`config.mk`:
```
export PLATFORM = asap7
export DESIGN_NAME = mac_tx_fcs
export DESIGN_NICKNAME = d
export VERILOG_FILES = /design/src/rtl/mac_tx_fcs.sv
export SDC_FILE = /design/constraint.sdc
export NUM_CORES = 1
export LEC_CHECK = 0
export ABC_AREA = 0
export ABC_CLOCK_PERIOD_IN_PS = 1319
export BUFFER_PORTS_ARGS = -buffer_cell BUFx3_ASAP7_75t_R
export CORE_MARGIN = 1.5
export CORE_UTILIZATION = 50
export CORNER = WC
export CTS_CLUSTER_SIZE = 24
export DETAILED_ROUTE_END_ITERATION = 7
export GPL_TIMING_DRIVEN = 0
export PLACE_DENSITY = 0.68
export SYNTH_ARGS = -nofsm -noshare
export SYNTH_HDL_FRONTEND = slang
export SYNTH_SLANG_ARGS = --single-unit
export TNS_END_PERCENT = 5
```
`constraint.sdc`:
```
# times in ps, capacitances in fF
create_clock -name clk -period 1319 [get_ports clk]
set_clock_uncertainty 20 [all_clocks]
set_input_delay 131.9 -clock clk [delete_from_list [all_inputs] [get_ports clk]]
set_output_delay 131.9 -clock clk [all_outputs]
set_load 2 [all_outputs]
```
`src/rtl/mac_tx_fcs.sv`:
```
`default_nettype none
// mac_tx_fcs: Ethernet MAC TX stage; zero-pads short frames and appends the IEEE 802.3 FCS.
// Revision: 1.0
module mac_tx_fcs #(
  parameter int ENABLE_PADDING = 1,
  parameter int MIN_FRAME_LEN  = 60
) (
  input  logic       clk,
  input  logic       srstb,
  input  logic [7:0] s_axis_tdata,
  input  logic       s_axis_tvalid,
  output logic       s_axis_tready,
  input  logic       s_axis_tlast,
  input  logic       s_axis_tuser,
  output logic [7:0] m_axis_tdata,
  output logic       m_axis_tvalid,
  input  logic       m_axis_tready,
  output logic       m_axis_tlast,
  output logic       m_axis_tuser
);

  typedef enum logic [1:0] {
    S_IDLE    = 2'd0,
    S_PAYLOAD = 2'd1,
    S_PAD     = 2'd2,
    S_FCS     = 2'd3
  } state_t;

  state_t      state_q;
  logic [31:0] crc_q;
  logic [15:0] byte_cnt_q;
  logic [1:0]  fcs_idx_q;
  logic        err_q;
  logic [7:0]  tdata_q;
  logic        tvalid_q;
  logic        tlast_q;
  logic        tuser_q;

  // Byte-wide CRC-32 step: LSB-first Galois LFSR of 04C11DB7, i.e. the reflected polynomial EDB88320.
  function automatic logic [31:0] crc_step(input logic [31:0] crc, input logic [7:0] data);
    logic [31:0] c;
    c = crc ^ {24'd0, data};
    for (int i = 0; i < 8; i++) begin
      c = c[0] ? ((c >> 1) ^ 32'hEDB88320) : (c >> 1);
    end
    return c;
  endfunction

  logic        w_out_ready;
  logic        w_in_ready;
  logic        w_accept;
  logic [31:0] w_crc_in;
  logic [31:0] w_crc_pad;
  logic [15:0] w_cnt_next;
  logic        w_need_pad;
  logic        w_pad_done;
  logic [31:0] w_fcs;
  logic [7:0]  w_fcs_byte;

  assign w_out_ready = !tvalid_q || m_axis_tready;
  assign w_in_ready  = !srstb && (state_q == S_IDLE || state_q == S_PAYLOAD) && w_out_ready;
  assign w_accept    = s_axis_tvalid && w_in_ready;

  // The first byte of a frame restarts the CRC from all-ones regardless of the stale crc_q.
  assign w_crc_in   = crc_step((state_q == S_IDLE) ? 32'hFFFFFFFF : crc_q, s_axis_tdata);
  assign w_crc_pad  = crc_step(crc_q, 8'h00);
  assign w_cnt_next = (state_q == S_IDLE) ? 16'd1 :
                      (byte_cnt_q == 16'hFFFF) ? byte_cnt_q : byte_cnt_q + 16'd1;
  assign w_need_pad = (ENABLE_PADDING != 0) && ({16'd0, w_cnt_next} < 32'(MIN_FRAME_LEN));
  assign w_pad_done = {16'd0, w_cnt_next} >= 32'(MIN_FRAME_LEN);

  assign w_fcs = ~crc_q;
  always_comb begin
    w_fcs_byte = w_fcs[7:0];
    case (fcs_idx_q)
      2'd0:    w_fcs_byte = w_fcs[7:0];
      2'd1:    w_fcs_byte = w_fcs[15:8];
      2'd2:    w_fcs_byte = w_fcs[23:16];
      default: w_fcs_byte = w_fcs[31:24];
    endcase
  end

  always_ff @(posedge clk) begin
    if (srstb) begin
      state_q    <= S_IDLE;
      crc_q      <= 32'hFFFFFFFF;
      byte_cnt_q <= 16'd0;
      fcs_idx_q  <= 2'd0;
      err_q      <= 1'b0;
      tdata_q    <= 8'd0;
      tvalid_q   <= 1'b0;
      tlast_q    <= 1'b0;
      tuser_q    <= 1'b0;
    end else begin
      // A consumed output slot empties unless one of the branches below refills it.
      if (w_out_ready) begin
        tvalid_q <= 1'b0;
        tlast_q  <= 1'b0;
        tuser_q  <= 1'b0;
      end
      case (state_q)
        S_IDLE, S_PAYLOAD: begin
          if (state_q == S_IDLE) begin
            byte_cnt_q <= 16'd0;
          end
          if (w_accept) begin
            tdata_q    <= s_axis_tdata;
            tvalid_q   <= 1'b1;
            crc_q      <= w_crc_in;
            byte_cnt_q <= w_cnt_next;
            fcs_idx_q  <= 2'd0;
            if (s_axis_tlast) begin
              err_q   <= s_axis_tuser;
              state_q <= w_need_pad ? S_PAD : S_FCS;
            end else begin
              state_q <= S_PAYLOAD;
            end
          end
        end
        S_PAD: begin
          if (w_out_ready) begin
            tdata_q    <= 8'h00;
            tvalid_q   <= 1'b1;
            crc_q      <= w_crc_pad;
            byte_cnt_q <= w_cnt_next;
            if (w_pad_done) begin
              state_q <= S_FCS;
            end
          end
        end
        default: begin
          if (w_out_ready) begin
            tdata_q   <= w_fcs_byte;
            tvalid_q  <= 1'b1;
            fcs_idx_q <= fcs_idx_q + 2'd1;
            if (fcs_idx_q == 2'd3) begin
              tlast_q <= 1'b1;
              tuser_q <= err_q;
              state_q <= S_IDLE;
            end
          end
        end
      endcase
    end
  end

  assign s_axis_tready = w_in_ready;
  assign m_axis_tdata  = tdata_q;
  assign m_axis_tvalid = tvalid_q;
  assign m_axis_tlast  = tlast_q;
  assign m_axis_tuser  = tuser_q;

endmodule
`default_nettype wire

```
### Word-level counts from Yosys, hierarchy flattened

Cells that the tools add are included.

| cells by class | value |
|---|---|
| eq/ne operators | 10 |
| $add $sub $neg | 2 |
| muxes and demuxes | 54 |
| reduce and logical (&&, ||, !) cells | 20 |
| shifts and indexed selects | 0 |
| bitwise logic cells | 19 |
| multipliers | 0 |
| div/mod/pow operators | 0 |
| order comparisons | 2 |

Operator list:

| kind | count |
|---|---|
| 32-bit two-way mux | 19 |
| 13-bit NOT with 14-bit output | 16 |
| 16-bit two-way mux | 5 |
| 32-bit case mux with 2 select lines | 1 |
| 32-bit NOT | 1 |
| 16-bit case mux with 2 select lines | 1 |
| 32-bit by 8-bit bitwise XOR with 32-bit output | 1 |
| 8-bit two-way mux | 3 |
| 8-bit case mux with 3 select lines | 1 |
| 16-bit by 1-bit adder with 16-bit output (second input constant) | 1 |
| 16-bit == test (second input constant) | 1 |
| 16-bit by 6-bit >= comparator with 1-bit output (second input constant) | 1 |
| 16-bit by 6-bit less-than comparator with 1-bit output (second input constant) | 1 |
| 2-bit two-way mux | 8 |
| 8-bit case mux with 2 select lines | 1 |
| 3-bit AND reduction | 5 |
| 1-bit two-way mux | 13 |
| 2-bit case mux with 2 select lines | 2 |
| 2-bit == test (second input constant) | 3 |
| 2-bit != test (second input constant) | 3 |
| 5-bit AND reduction | 1 |
| 2-bit by 1-bit == test with 1-bit output (second input constant) | 2 |
| 2-bit zero test | 2 |
| 2-bit nonzero test | 2 |
| other kinds (9) | 13 |

| word-level totals | value |
|---|---|
| memory bits (read-only) | 0 |
| bits of input ports | 14 |
| output and inout bits | 12 |
| bits in registers | 64 |
| RAM bits | 0 |
| bits in latches | 0 |
| memories | 0 |
| word-level logic and storage cells | 116 |

### Logic depth before layout (Yosys ltp)

Gate-level depths: netlist of the first run.

| logic depth | value |
|---|---|
| word-level depth | 21 |
| gate-level depth with buffers | 10 |
| gate-level depth less buffers | 7 |

### Worst setup path after synthesis of the first run

OpenSTA, ideal clock, no wires.

| timing | value |
|---|---|
| path type | in2reg |
| from | input port s_axis_tdata[0] |
| to | register crc_q[22] |
| stages | 8 |
| buffers on the path | 2 |
| data required time | 1290.5 ps |
| setup time | 8.5 ps |
| setup slack | 784.1 ps |
| arrival time | 506.4 ps |
| cell sequence | BUFx2 -> XNOR2x2 -> XNOR2x2 -> XNOR2x1 -> XNOR2x2 -> XNOR2x1 -> OA211x2 -> BUFx2 |

| on the way | value |
|---|---|
| word-level cells in the longest chain between the ends | 15 |

Ends and longest elaborated chain:

| element | line | source |
|---|---|---|
| start: declaration | 10 | `input logic [7:0] s_axis_tdata,` |
| 32-bit by 8-bit bitwise XOR with 32-bit output (*) | 42 | `c = crc ^ {24'd0, data};` |
| 32-bit two-way mux (*) (2 in series) | 44 | `c = c[0] ? ((c >> 1) ^ 32'hEDB88320) : (c >> 1);` |
| 13-bit NOT with 14-bit output (no source line) | -- |  |
| 32-bit two-way mux (*) | 44 |  |
| 13-bit NOT with 14-bit output (no source line) | -- |  |
| 32-bit two-way mux (*) (2 in series) | 44 |  |
| 13-bit NOT with 14-bit output (no source line) | -- |  |
| 32-bit two-way mux (*) | 44 |  |
| 13-bit NOT with 14-bit output (no source line) | -- |  |
| 32-bit two-way mux (*) (2 in series) | 44 |  |
| 32-bit two-way mux (*) | 106 | `if (w_accept) begin` |
| 32-bit case mux with 2 select lines (*) | 101 | `case (state_q)` |
| end signal: assignment | 109 | `crc_q <= w_crc_in;` |
| end signal: assignment | 124 | `crc_q <= w_crc_pad;` |
| end: declaration | 30 | `logic [31:0] crc_q;` |

Mark *: on every way between the ends. The rest lies on a longest branch, timed or not. The select of a mux whose other input is x is not followed.
A chain may end at the register's enable or synchronous reset.

### Final worst setup path of the first run

| timing | value |
|---|---|
| from | register crc_q[1] |
| to | register crc_q[19] |

| on the way | value |
|---|---|
| word-level cells in the longest chain between the ends | 12 |
| elaborated cells between the ends (all ways) | 21 |
| those cells by class | 20 x mux; 1 x bitwise |

Ends and longest elaborated chain:

| element | line | source |
|---|---|---|
| 32-bit two-way mux | 65 | `assign w_crc_in = crc_step((state_q == S_IDLE) ? 32'hFFFFFFFF : crc_q, s_axis_tdata);` |
| 32-bit by 8-bit bitwise XOR with 32-bit output | 42 |  |
| 32-bit two-way mux (8 in series) | 44 |  |
| 32-bit two-way mux | 106 |  |
| 32-bit case mux with 2 select lines (*) | 101 |  |

Marked as above.

==> results of run 1 <==
sequential cells by signal, indices dropped and copies added, names as in the netlist:
signal,cells
m_axis_tvalid,1
fcs_idx_q,2
crc_q,32
state_q,2
m_axis_tlast,1
m_axis_tdata,8
byte_cnt_q,16
m_axis_tuser,1
err_q,1
cell type report:
class	instances	area, µm²	share of cell area
repair buffers	22	1.92	0.0204
multi-input cells	533	61.5	0.654
flip-flops and latches	64	18.7	0.198
well taps	96	2.80	0.0297
inverters	44	1.92	0.0204
clock buffers	14	1.82	0.0194
plain buffers	65	5.23	0.0556
clock inverters	2	0.204	0.00217
metrics by stage:
stage,utilization,cells
final,0.551,840
after detailed placement,0.539,824
after floorplan,-,706
after CTS,0.551,840
after global placement,0.539,824
after global routing,0.551,840
where the power goes:
| group | internal, mW | leakage (nW) | switching, mW | total, mW |
|---|---|---|---|---|
| registers | 0.0569 | 190 | 0.00654 | 0.0636 |
| clock network | 0.0210 | 36.3 | 0.0183 | 0.0393 |
| logic | 0.0978 | 914 | 0.0756 | 0.174 |
worst max-delay path, stage by stage, from the launching register on:
cell and delay [ps]:
DFFHQNx1 84, BUFx6f 39, XNOR2x2 77, NOR2x2 35, XOR2x2 71, XNOR2x1 63
XNOR2x1 56, OA211x2 47, AO221x2 45
final timing paths:
check	to	cells past startpoint
worst max register to register	crc_q[19]	8
worst min register to register	m_axis_tlast	2
worst max-delay path	crc_q[19]	8
worst min-delay path	m_axis_tvalid	2
Yosys cell counts:
cell type	n
XNOR2x2	98
DFFHQNx1	64
AO21x1	61
BUFx2	53
INVx1	44
NAND2x1	44
NOR2x1	44
AND2x2	43
OA21x2	42
OA211x2	37
OR3x1	30
XOR2x2	22
AND3x1	15
OAI21x1	15
AO221x1	14
OR2x2	11
OR4x1	9
XNOR2x1	8
BUFx3	6
BUFx6f	5
AO32x1	4
AOI21x1	4
NAND3x1	4
AND4x1	3
AO211x2	3
AO22x1	3
AOI211x1	3
OA22x2	3
NOR3x1	2
OAI22x1	2
OR5x1	2
AND2x4	1
AO221x2	1
AO31x2	1
AOI22x1	1
BUFx4f	1
NOR2x2	1
OA222x2	1
OR3x2	1
cell usage in the layout (no fill, tap or decap), drive strengths merged, types with 22 or more instances in the layout:
cell type and n:
DFFHQN 64, OR3 31, INV 46, OA211 37, AND2 44, NAND2 44, XOR2 22, XNOR2 106
BUF 101, NOR2 45, OA21 42, AO21 61
layer usage:
layer,wire (µm),global-route usage,share of wire
M2,859,0.235,0.39
M3,1060,0.200,0.48
M4,208,0.0190,0.095
M5,59,0.0256,0.027
M6,0,0,0
M7,0,0,0
cell families after synthesis:
logic type	after synthesis	share of synthesized area
simple gates	210	0.219
compound gates	195	0.249
xor+xnor	128	0.236
buf+inv	109	0.0819
flops	64	0.214
==> impl_results.md, run 1 <==
- DRC errors left: 0
- Post-CTS Setup Bufs: 0
- Global-route wire length before repair: ~3200 µm
- Power density cells: 2950 nW/µm²
- Antenna Nets Post-Route: 0
- # hold bufs at CTS: 0
- Clock sink count: 64
- GRT overflow: 0
- R2r startpoint: crc_q[1]
- Minimum clock period: 563 ps
- Hold slack: 51.5 ps
- Root buf cell: BUFx4
- Fmax: roughly 1800 MHz
- Layout overhead on the synthesized area: 7.73%
- HP Class: in2reg
- Hold Violations, Final: 0
- Core Rows: between 40 and 50
- Setup crit start kind: register
- Vias per cell: ~8
- Routed wire length: 2190 µm
- TritonCTS clock tree: done
- Core Footprint: 171 µm²
- Cell taking the most area after synthesis: DFFHQNx1
- Hold_sp: s_axis_tvalid
- Post-route worst setup slack: between 700 and 800 ps
- Worst slew pin tran: ~120 ps
- Total track usage: 0.0993
- Fill cell count: 872
- H-tree depth: 3
- Status: complete, no violations
- R2r setup slk: 756 ps
- CTS Buf Count: 9
- Cells after Synth: 706
- DIE HEIGHT: ~16 µm
- Antenna diode count: 0
- Initial DRC count: between 150 and 200
- Worst ir drop on vdd: ~0.76 mV
- Post-synthesis register bit count: 64
- I/O pin count: 26
- Static Leak: around 1100 nW
- Top post-synthesis cells by area: DFFHQNx1 (21%), XNOR2x2 (18%), AO21x1 (6.1%)
- RSZ-0062 raised after global routing: false
- Finished Cell Area: ~94 µm²
- Rel. slew slack: 0.628
- Port bufs: 22
- CTS Buffer Depth: 2
- Share of cells above drive strength 1: 0.495
- Post-synth top area share: 0.214
- Worst Path Required: roughly 1400 ps
- Pwr Total: about 280 µW
- Die area: ~260 µm²
- Post-Syn Area per Cell: between 0.1 and 0.15 µm²
- Crit path launch: crc_q[1]
- TritonRoute pass-1 iters: 4
- # resized after CTS: 0
- Dpl ws: around 700 ps
- Slew Viols, Final: 0
- Crit path kind: reg2reg
- Dpl cell area: 92.1 µm²
- Mapped Nets: 720
- Starting Density: 0.512
- Final setup TNS: 0 ps
- Via count: between 6000 and 7000
- Yosys warns: 1
- Vias in the first global route: ~5700
- Fin crit share: 0.427
- Worst skew pair latency: around 95 ps
- Max Cap Viol: 0
- Dpl hpwl: roughly 1600 µm
- Worst-path clk slew: 36 ps
- Largest net degree at the start of global routing: 12
- Nets@finish: around 750
- Max FO, Critical Path: 8
- Post-synth cell types: 39
- Crit. End Element: register
- WP data arrival: approximately 620 ps
- GPL Wtd Cong: 0.597
- Share of the yosys chip area belonging to registers: 0.214
- Drt wl/cell: about 2.6 µm
- Synthesized area: 87.4 µm²
- Die width: about 16 µm
- Final setup fails: 0
Note: power is estimated with default switching activity, not from simulation.
==> run 2, diff against run 1 <==
--- a/config.mk
+++ b/config.mk
@@ -6,7 +6,7 @@
 export NUM_CORES = 1
 export LEC_CHECK = 0
 export ABC_AREA = 0
-export ABC_CLOCK_PERIOD_IN_PS = 1319
+export ABC_CLOCK_PERIOD_IN_PS = 572
 export BUFFER_PORTS_ARGS = -buffer_cell BUFx3_ASAP7_75t_R
 export CORE_MARGIN = 1.5
 export CORE_UTILIZATION = 50
==> constraint.sdc (replaced) <==
# times in ps, capacitances in fF
create_clock -name clk -period 572 [get_ports clk]
set_clock_uncertainty 20 [all_clocks]
set_input_delay 57.2 -clock clk [delete_from_list [all_inputs] [get_ports clk]]
set_output_delay 57.2 -clock clk [all_outputs]
set_load 2 [all_outputs]
==> run 2 against run 1 <==
Compared with the run above: power grew 130%; wire length shrank 0.18%; sequential power grew 130%; maximum frequency grew 0.40%; critical endpoint unchanged.
==> impl_results.md, run 2 (synthesis results as in run 1) <==
- Status: complete, no violations
- Worst slew pin tran: 116 ps (-2.98 ps)
- Drt wl/cell: 2.59 µm (-0.77%)
- Largest net degree at the start of global routing: 12 (unchanged)
- Clock sink count: 64 (unchanged)
- Most frequent cells in the layout: XNOR2x2 (98), DFFHQNx1 (64), AO21x1 (61)
- Core Footprint: 171 µm² (unchanged)
- Core Rows: 48 (unchanged)
- Worst ir drop on vdd: 1.74 mV (+130%)
- Initial DRC count: 175 (+11%)
- Hold_sp: s_axis_tuser
- Slew Viols, Final: 0 (unchanged)
- Post-route worst setup slack: 11.1 ps (-745 ps)
- Setup crit start kind: register
- Crit path launch: crc_q[1]
- Max reg flops: 32 (unchanged)
- DIE HEIGHT: 16.2 µm (unchanged)
- Dpl cell area: 92.1 µm² (unchanged)
- Worst setup path end: crc_q[19]
- HP Class: in2reg
- Nets@finish: 758 (+0.66%)
- Starting Density: 0.512 (unchanged)
- Dpl hpwl: 1620 µm (unchanged)
- Worst-path clk slew: 37 ps (about the same)
- R2r startpoint: crc_q[1]
- Reg2reg end: crc_q[19]
- I/O pin count: 26 (unchanged)
- Antenna Nets Post-Route: 0 (unchanged)
- R2r setup slk: 11 ps (-745 ps)
- Max FO, Critical Path: 8 (unchanged)
- WP data arrival: 616 ps (-3 ps)
- DRC errors left: 0 (unchanged)
- Final setup TNS: 0 ps (unchanged)
- TritonCTS clock tree: done
- Hold slack: 12.5 ps (-39.0 ps)
- Final setup fails: 0 (unchanged)
- Worst Path Required: 627 ps (-747 ps)
- Vias per cell: 7.93 (-0.43%)
- Port bufs: 22 (unchanged)
- Most common cell after layout, fill and taps aside: XNOR2x2
- Static Leak: 1150 nW (+0.41%)
- RSZ-0062 raised after global routing: false
- Die area: 263 µm² (unchanged)
- CTS Buffer Depth: 2 (unchanged)
- Most flop-heavy register: crc_q
- Routed wire length: 2190 µm (-0.18%)
- Minimum clock period: 561 ps (-2.22 ps)
- Final core utilization: 0.553 (+0.00213)
- GPL Wtd Cong: 0.597 (unchanged)
- Power density cells: 6750 nW/µm² (+130%)
- Hold Violations, Final: 0 (unchanged)
- Antenna diode count: 0 (unchanged)
- Layout overhead on the synthesized area: 8.14%
- Total track usage: 0.0993 (about the same)
- # resized after CTS: 0 (unchanged)
- Die width: 16.2 µm (unchanged)
- Finished Cell Area: 94.5 µm² (+0.39%)
- Crit path kind: reg2reg
- Worst skew pair latency: 95 ps (about the same)
- CTS Buf Count: 9 (unchanged)
- Fin crit share: 0.981 (+0.554)
- GRT overflow: 0 (unchanged)
- TritonRoute pass-1 iters: 4 (unchanged)
- Rel. slew slack: 0.638 (+0.00931)
- H-tree depth: 3 (unchanged)
- Vias in the first global route: 5725 (+0.37%)
- Root buf cell: BUFx4
- Global-route wire length before repair: 3230 µm (about the same)
- Fmax: 1780 MHz (+0.40%)
- # hold bufs at CTS: 3 (+3)
- Via count: 6705 (+0.16%)
- Max Cap Viol: 0 (unchanged)
- Share of cells above drive strength 1: 0.498 (+0.00337)
- Dpl ws: 20.7 ps (-675 ps)
- R2R depth: 8 (unchanged)
- Crit. End Element: register
- Post-CTS Setup Bufs: 0 (unchanged)
[run 2: per-layer routing]
| layer | routed length, µm | global-route usage |
|---|---|---|
| M7 | 0 | 0 |
| M6 | 0 | 0 |
| M5 | 59 | 0.0256 |
| M4 | 214 | 0.0189 |
| M3 | 1070 | 0.200 |
| M2 | 845 | 0.235 |
[run 2: how the worst min path moves through the flow]
| stage | to | slack (ps) | cells past startpoint |
|---|---|---|---|
| after floorplan | m_axis_tvalid | 54 | 1 |
| after global placement | m_axis_tlast | 82 | 2 |
| after detailed placement | m_axis_tvalid | 82 | 2 |
| after CTS | m_axis_tvalid | 2 | 3 |
| after global routing | err_q | 8 | 3 |
| final | err_q | 12 | 3 |
[run 2: power breakdown]
group          switching [mW]  internal (mW)  total (mW)
sequential             0.0150          0.131       0.146
combinational           0.174          0.226       0.400
clock                  0.0422         0.0484      0.0906
total                   0.231          0.405       0.637
[run 2: per-stage QoR]
stage               cells  power (mW)
global route          845       0.654
CTS                   843       0.634
detailed placement    824       0.546
floorplan             706       0.498
global placement      824       0.543
finish                845       0.637
[run 2: cell type report]
class | count | area, µm²
tap | 96 | 2.80
fill | 868 | 76.3
clock inverter | 2 | 0.204
timing repair buffer | 27 | 2.29
multi-input combinational | 533 | 61.5
inverter | 44 | 1.92
buffer | 65 | 5.23
clock buffer | 14 | 1.82
sequential | 64 | 18.7
[run 2: worst max-delay path, stage by stage, from the launching register on]
cell and delay, ps:
DFFHQNx1 84, BUFx6f 39, XNOR2x2 76, NOR2x2 34, XOR2x2 71, XNOR2x1 63, XNOR2x1 55, OA211x2 47
AO221x2 45
==> run 3, diff against run 2 <==
--- a/config.mk
+++ b/config.mk
@@ -8,6 +8,7 @@
 export ABC_AREA = 0
 export ABC_CLOCK_PERIOD_IN_PS = 572
 export BUFFER_PORTS_ARGS = -buffer_cell BUFx3_ASAP7_75t_R
+export CORE_ASPECT_RATIO = 1.5
 export CORE_MARGIN = 1.5
 export CORE_UTILIZATION = 50
 export CORNER = WC
==> run 3 against run 2 <==
Compared with the run above: clock power down 5.1%; register-to-register slack about the same; via count down 2.3%; worst setup slack worse by 1.1 ps; global-route usage up 0.31 points; non-clock buffer count down 1; largest power group unchanged.
==> impl_results.md, run 3 (synthesis results as in run 1) <==
- Status: complete, no violations
- Fmax: 1780 MHz (-0.19%)
- Nets@finish: 757 (-0.13%)
- CTS Buf Count: 9 (unchanged)
- Drt wl/cell: 2.59 µm (about the same)
- Inst Count DP: 846 (+2.7%)
- CTS Buffer Depth: 2 (unchanged)
- Vias per cell: 7.57 (-4.6%)
- RSZ-0062 raised after global routing: false
- Routed wire length: 2240 µm (+2.6%)
- Hold depth: 3 (unchanged)
- Core Rows: 59 (+23%)
- Starting Density: 0.510 (-0.00126)
- Max reg flops: 32 (unchanged)
- GPL Wtd Cong: 0.602 (+0.79%)
- Post-route worst setup slack: 10.1 ps (-1.06 ps)
- Root buf cell: BUFx4
- Largest net degree at the start of global routing: 13 (+1)
- Layout overhead on the synthesized area: 8.66%
- Final setup TNS: 0 ps (unchanged)
- Slew Viols, Final: 0 (unchanged)
- R2r startpoint: crc_q[1]
- Finished Layout Cells: 866 (+2.5%)
- Setup crit start kind: register
- Most frequent cells in the layout: XNOR2x2 (98), DFFHQNx1 (64), AO21x1 (61)
- Worst Path Required: 626 ps (about the same)
- Static Leak: 1140 nW (-0.31%)
- Antenna diode count: 0 (unchanged)
- Worst skew pair latency: 95 ps (about the same)
- Dpl hpwl: 1690 µm (+4.6%)
- Port bufs: 22 (unchanged)
- Initial DRC count: 126 (-28%)
- Worst slew pin tran: 122 ps (+6.33 ps)
- DIE HEIGHT: 19.2 µm (+18%)
- TritonRoute pass-1 iters: 4 (unchanged)
- Hold_sp: srstb
- Via count: 6553 (-2.3%)
- Worst ir drop on vdd: 3.11 mV (+79%)
- Share of cells above drive strength 1: 0.497 (-0.000671)
- Most flop-heavy register: crc_q
- Max FO, Critical Path: 8 (unchanged)
- Most common cell after layout, fill and taps aside: XNOR2x2
- GRT overflow: 0 (unchanged)
- Power density cells: 6680 nW/µm² (-0.95%)
- DRC errors left: 0 (unchanged)
- I/O pin count: 26 (unchanged)
- Total track usage: 0.102 (+0.00309)
- Worst-path clk slew: 38 ps (+2 ps)
- Antenna Nets Post-Route: 0 (unchanged)
- HP Class: in2reg
- Die width: 13.8 µm (-15%)
- Hold Violations, Final: 0 (unchanged)
- Dpl ws: 10.6 ps (-10.1 ps)
- Fin crit share: 0.982 (+0.00185)
- Hold slack: 12.3 ps (-0.239 ps)
- Max Cap Viol: 0 (unchanged)
- H-tree depth: 3 (unchanged)
- Crit. End Element: register
- Core Footprint: 171 µm² (+0.25%)
- Pwr Total: 634 µW (-0.48%)
- Worst Hold Endpoint: crc_q[4]
- Rel. slew slack: 0.618 (-0.0198)
- R2r setup slk: 10 ps (about the same)
- R2R depth: 8 (unchanged)
- Global-route wire length before repair: 3360 µm (+4.0%)
- # resized after CTS: 0 (unchanged)
- Minimum clock period: 562 ps (+1.06 ps)
- Crit path kind: reg2reg
- TritonCTS clock tree: done
- Clock sink count: 64 (unchanged)
- Die area: 265 µm² (+0.61%)
- Vias in the first global route: 6100 (+6.6%)
- Reg2reg end: crc_q[19]
- WP data arrival: 616 ps (about the same)
- Final setup fails: 0 (unchanged)
==> run 3: cell count changes in the layout (fill, tap and decap cells not counted), sizes merged <==
cell and delta:
BUF -4, INV +3
==> run 3: worst max path at each step <==
stage | startpoint | to | cells past startpoint
after global routing | crc_q[1] | crc_q[19] | 8
after global placement | srstb | byte_cnt_q[15] | 8
final | crc_q[1] | crc_q[19] | 8
after CTS | crc_q[1] | crc_q[19] | 8
after detailed placement | srstb | byte_cnt_q[15] | 8
after floorplan | crc_q[1] | crc_q[19] | 8
==> run 3: layout make-up <==
class / count / area [µm²]
plain buffers: 65 / 5.23
clock buffers: 11 / 1.47
clock inverters: 5 / 0.437
fillers: 947 / 76.3
inverters: 44 / 1.92
multi-input cells: 533 / 61.5
flip-flops and latches: 64 / 18.7
well taps: 118 / 3.44
repair buffers: 26 / 2.22
==> run 3: metrics by stage <==
stage | util | area (µm²)
4_1_cts | 0.554 | 94.9
3_3_place_gp | 0.542 | 92.7
2_1_floorplan | - | 87.4
6_report | 0.555 | 94.9
3_5_place_dp | 0.542 | 92.7
5_1_grt | 0.555 | 94.9
==> run 3: report_power, final <==
group / internal [mW] / switching [mW]
clock network: 0.0420 / 0.0440
registers: 0.131 / 0.0147
logic: 0.226 / 0.176
total: 0.399 / 0.234
==> run 3: worst max-delay path, cell delays in order, from the launching register on <==
cell and delay [ps]:
DFFHQNx1 85, BUFx6f 39, XNOR2x2 77, NOR2x2 35, XOR2x2 71, XNOR2x1 62
XNOR2x1 56, OA211x2 48, AO221x2 44
==> run 3: per-layer routing <==
metal | wire, µm | vias up | track usage | share of wire
M7 | 0 | - | 0 | 0
M6 | 0 | 0 | 0 | 0
M5 | 92 | 0 | 0.0358 | 0.041
M4 | 170 | 68 | 0.0151 | 0.076
M3 | 1260 | 404 | 0.243 | 0.56
M2 | 717 | 3637 | 0.196 | 0.32
M1 | - | 2444 | - | -
==> run 3: timing repair <==
item                                   CTS  global route
endpoints found under the hold margin    3             1
setup buffers                            0             0
hold buffers                             3             1
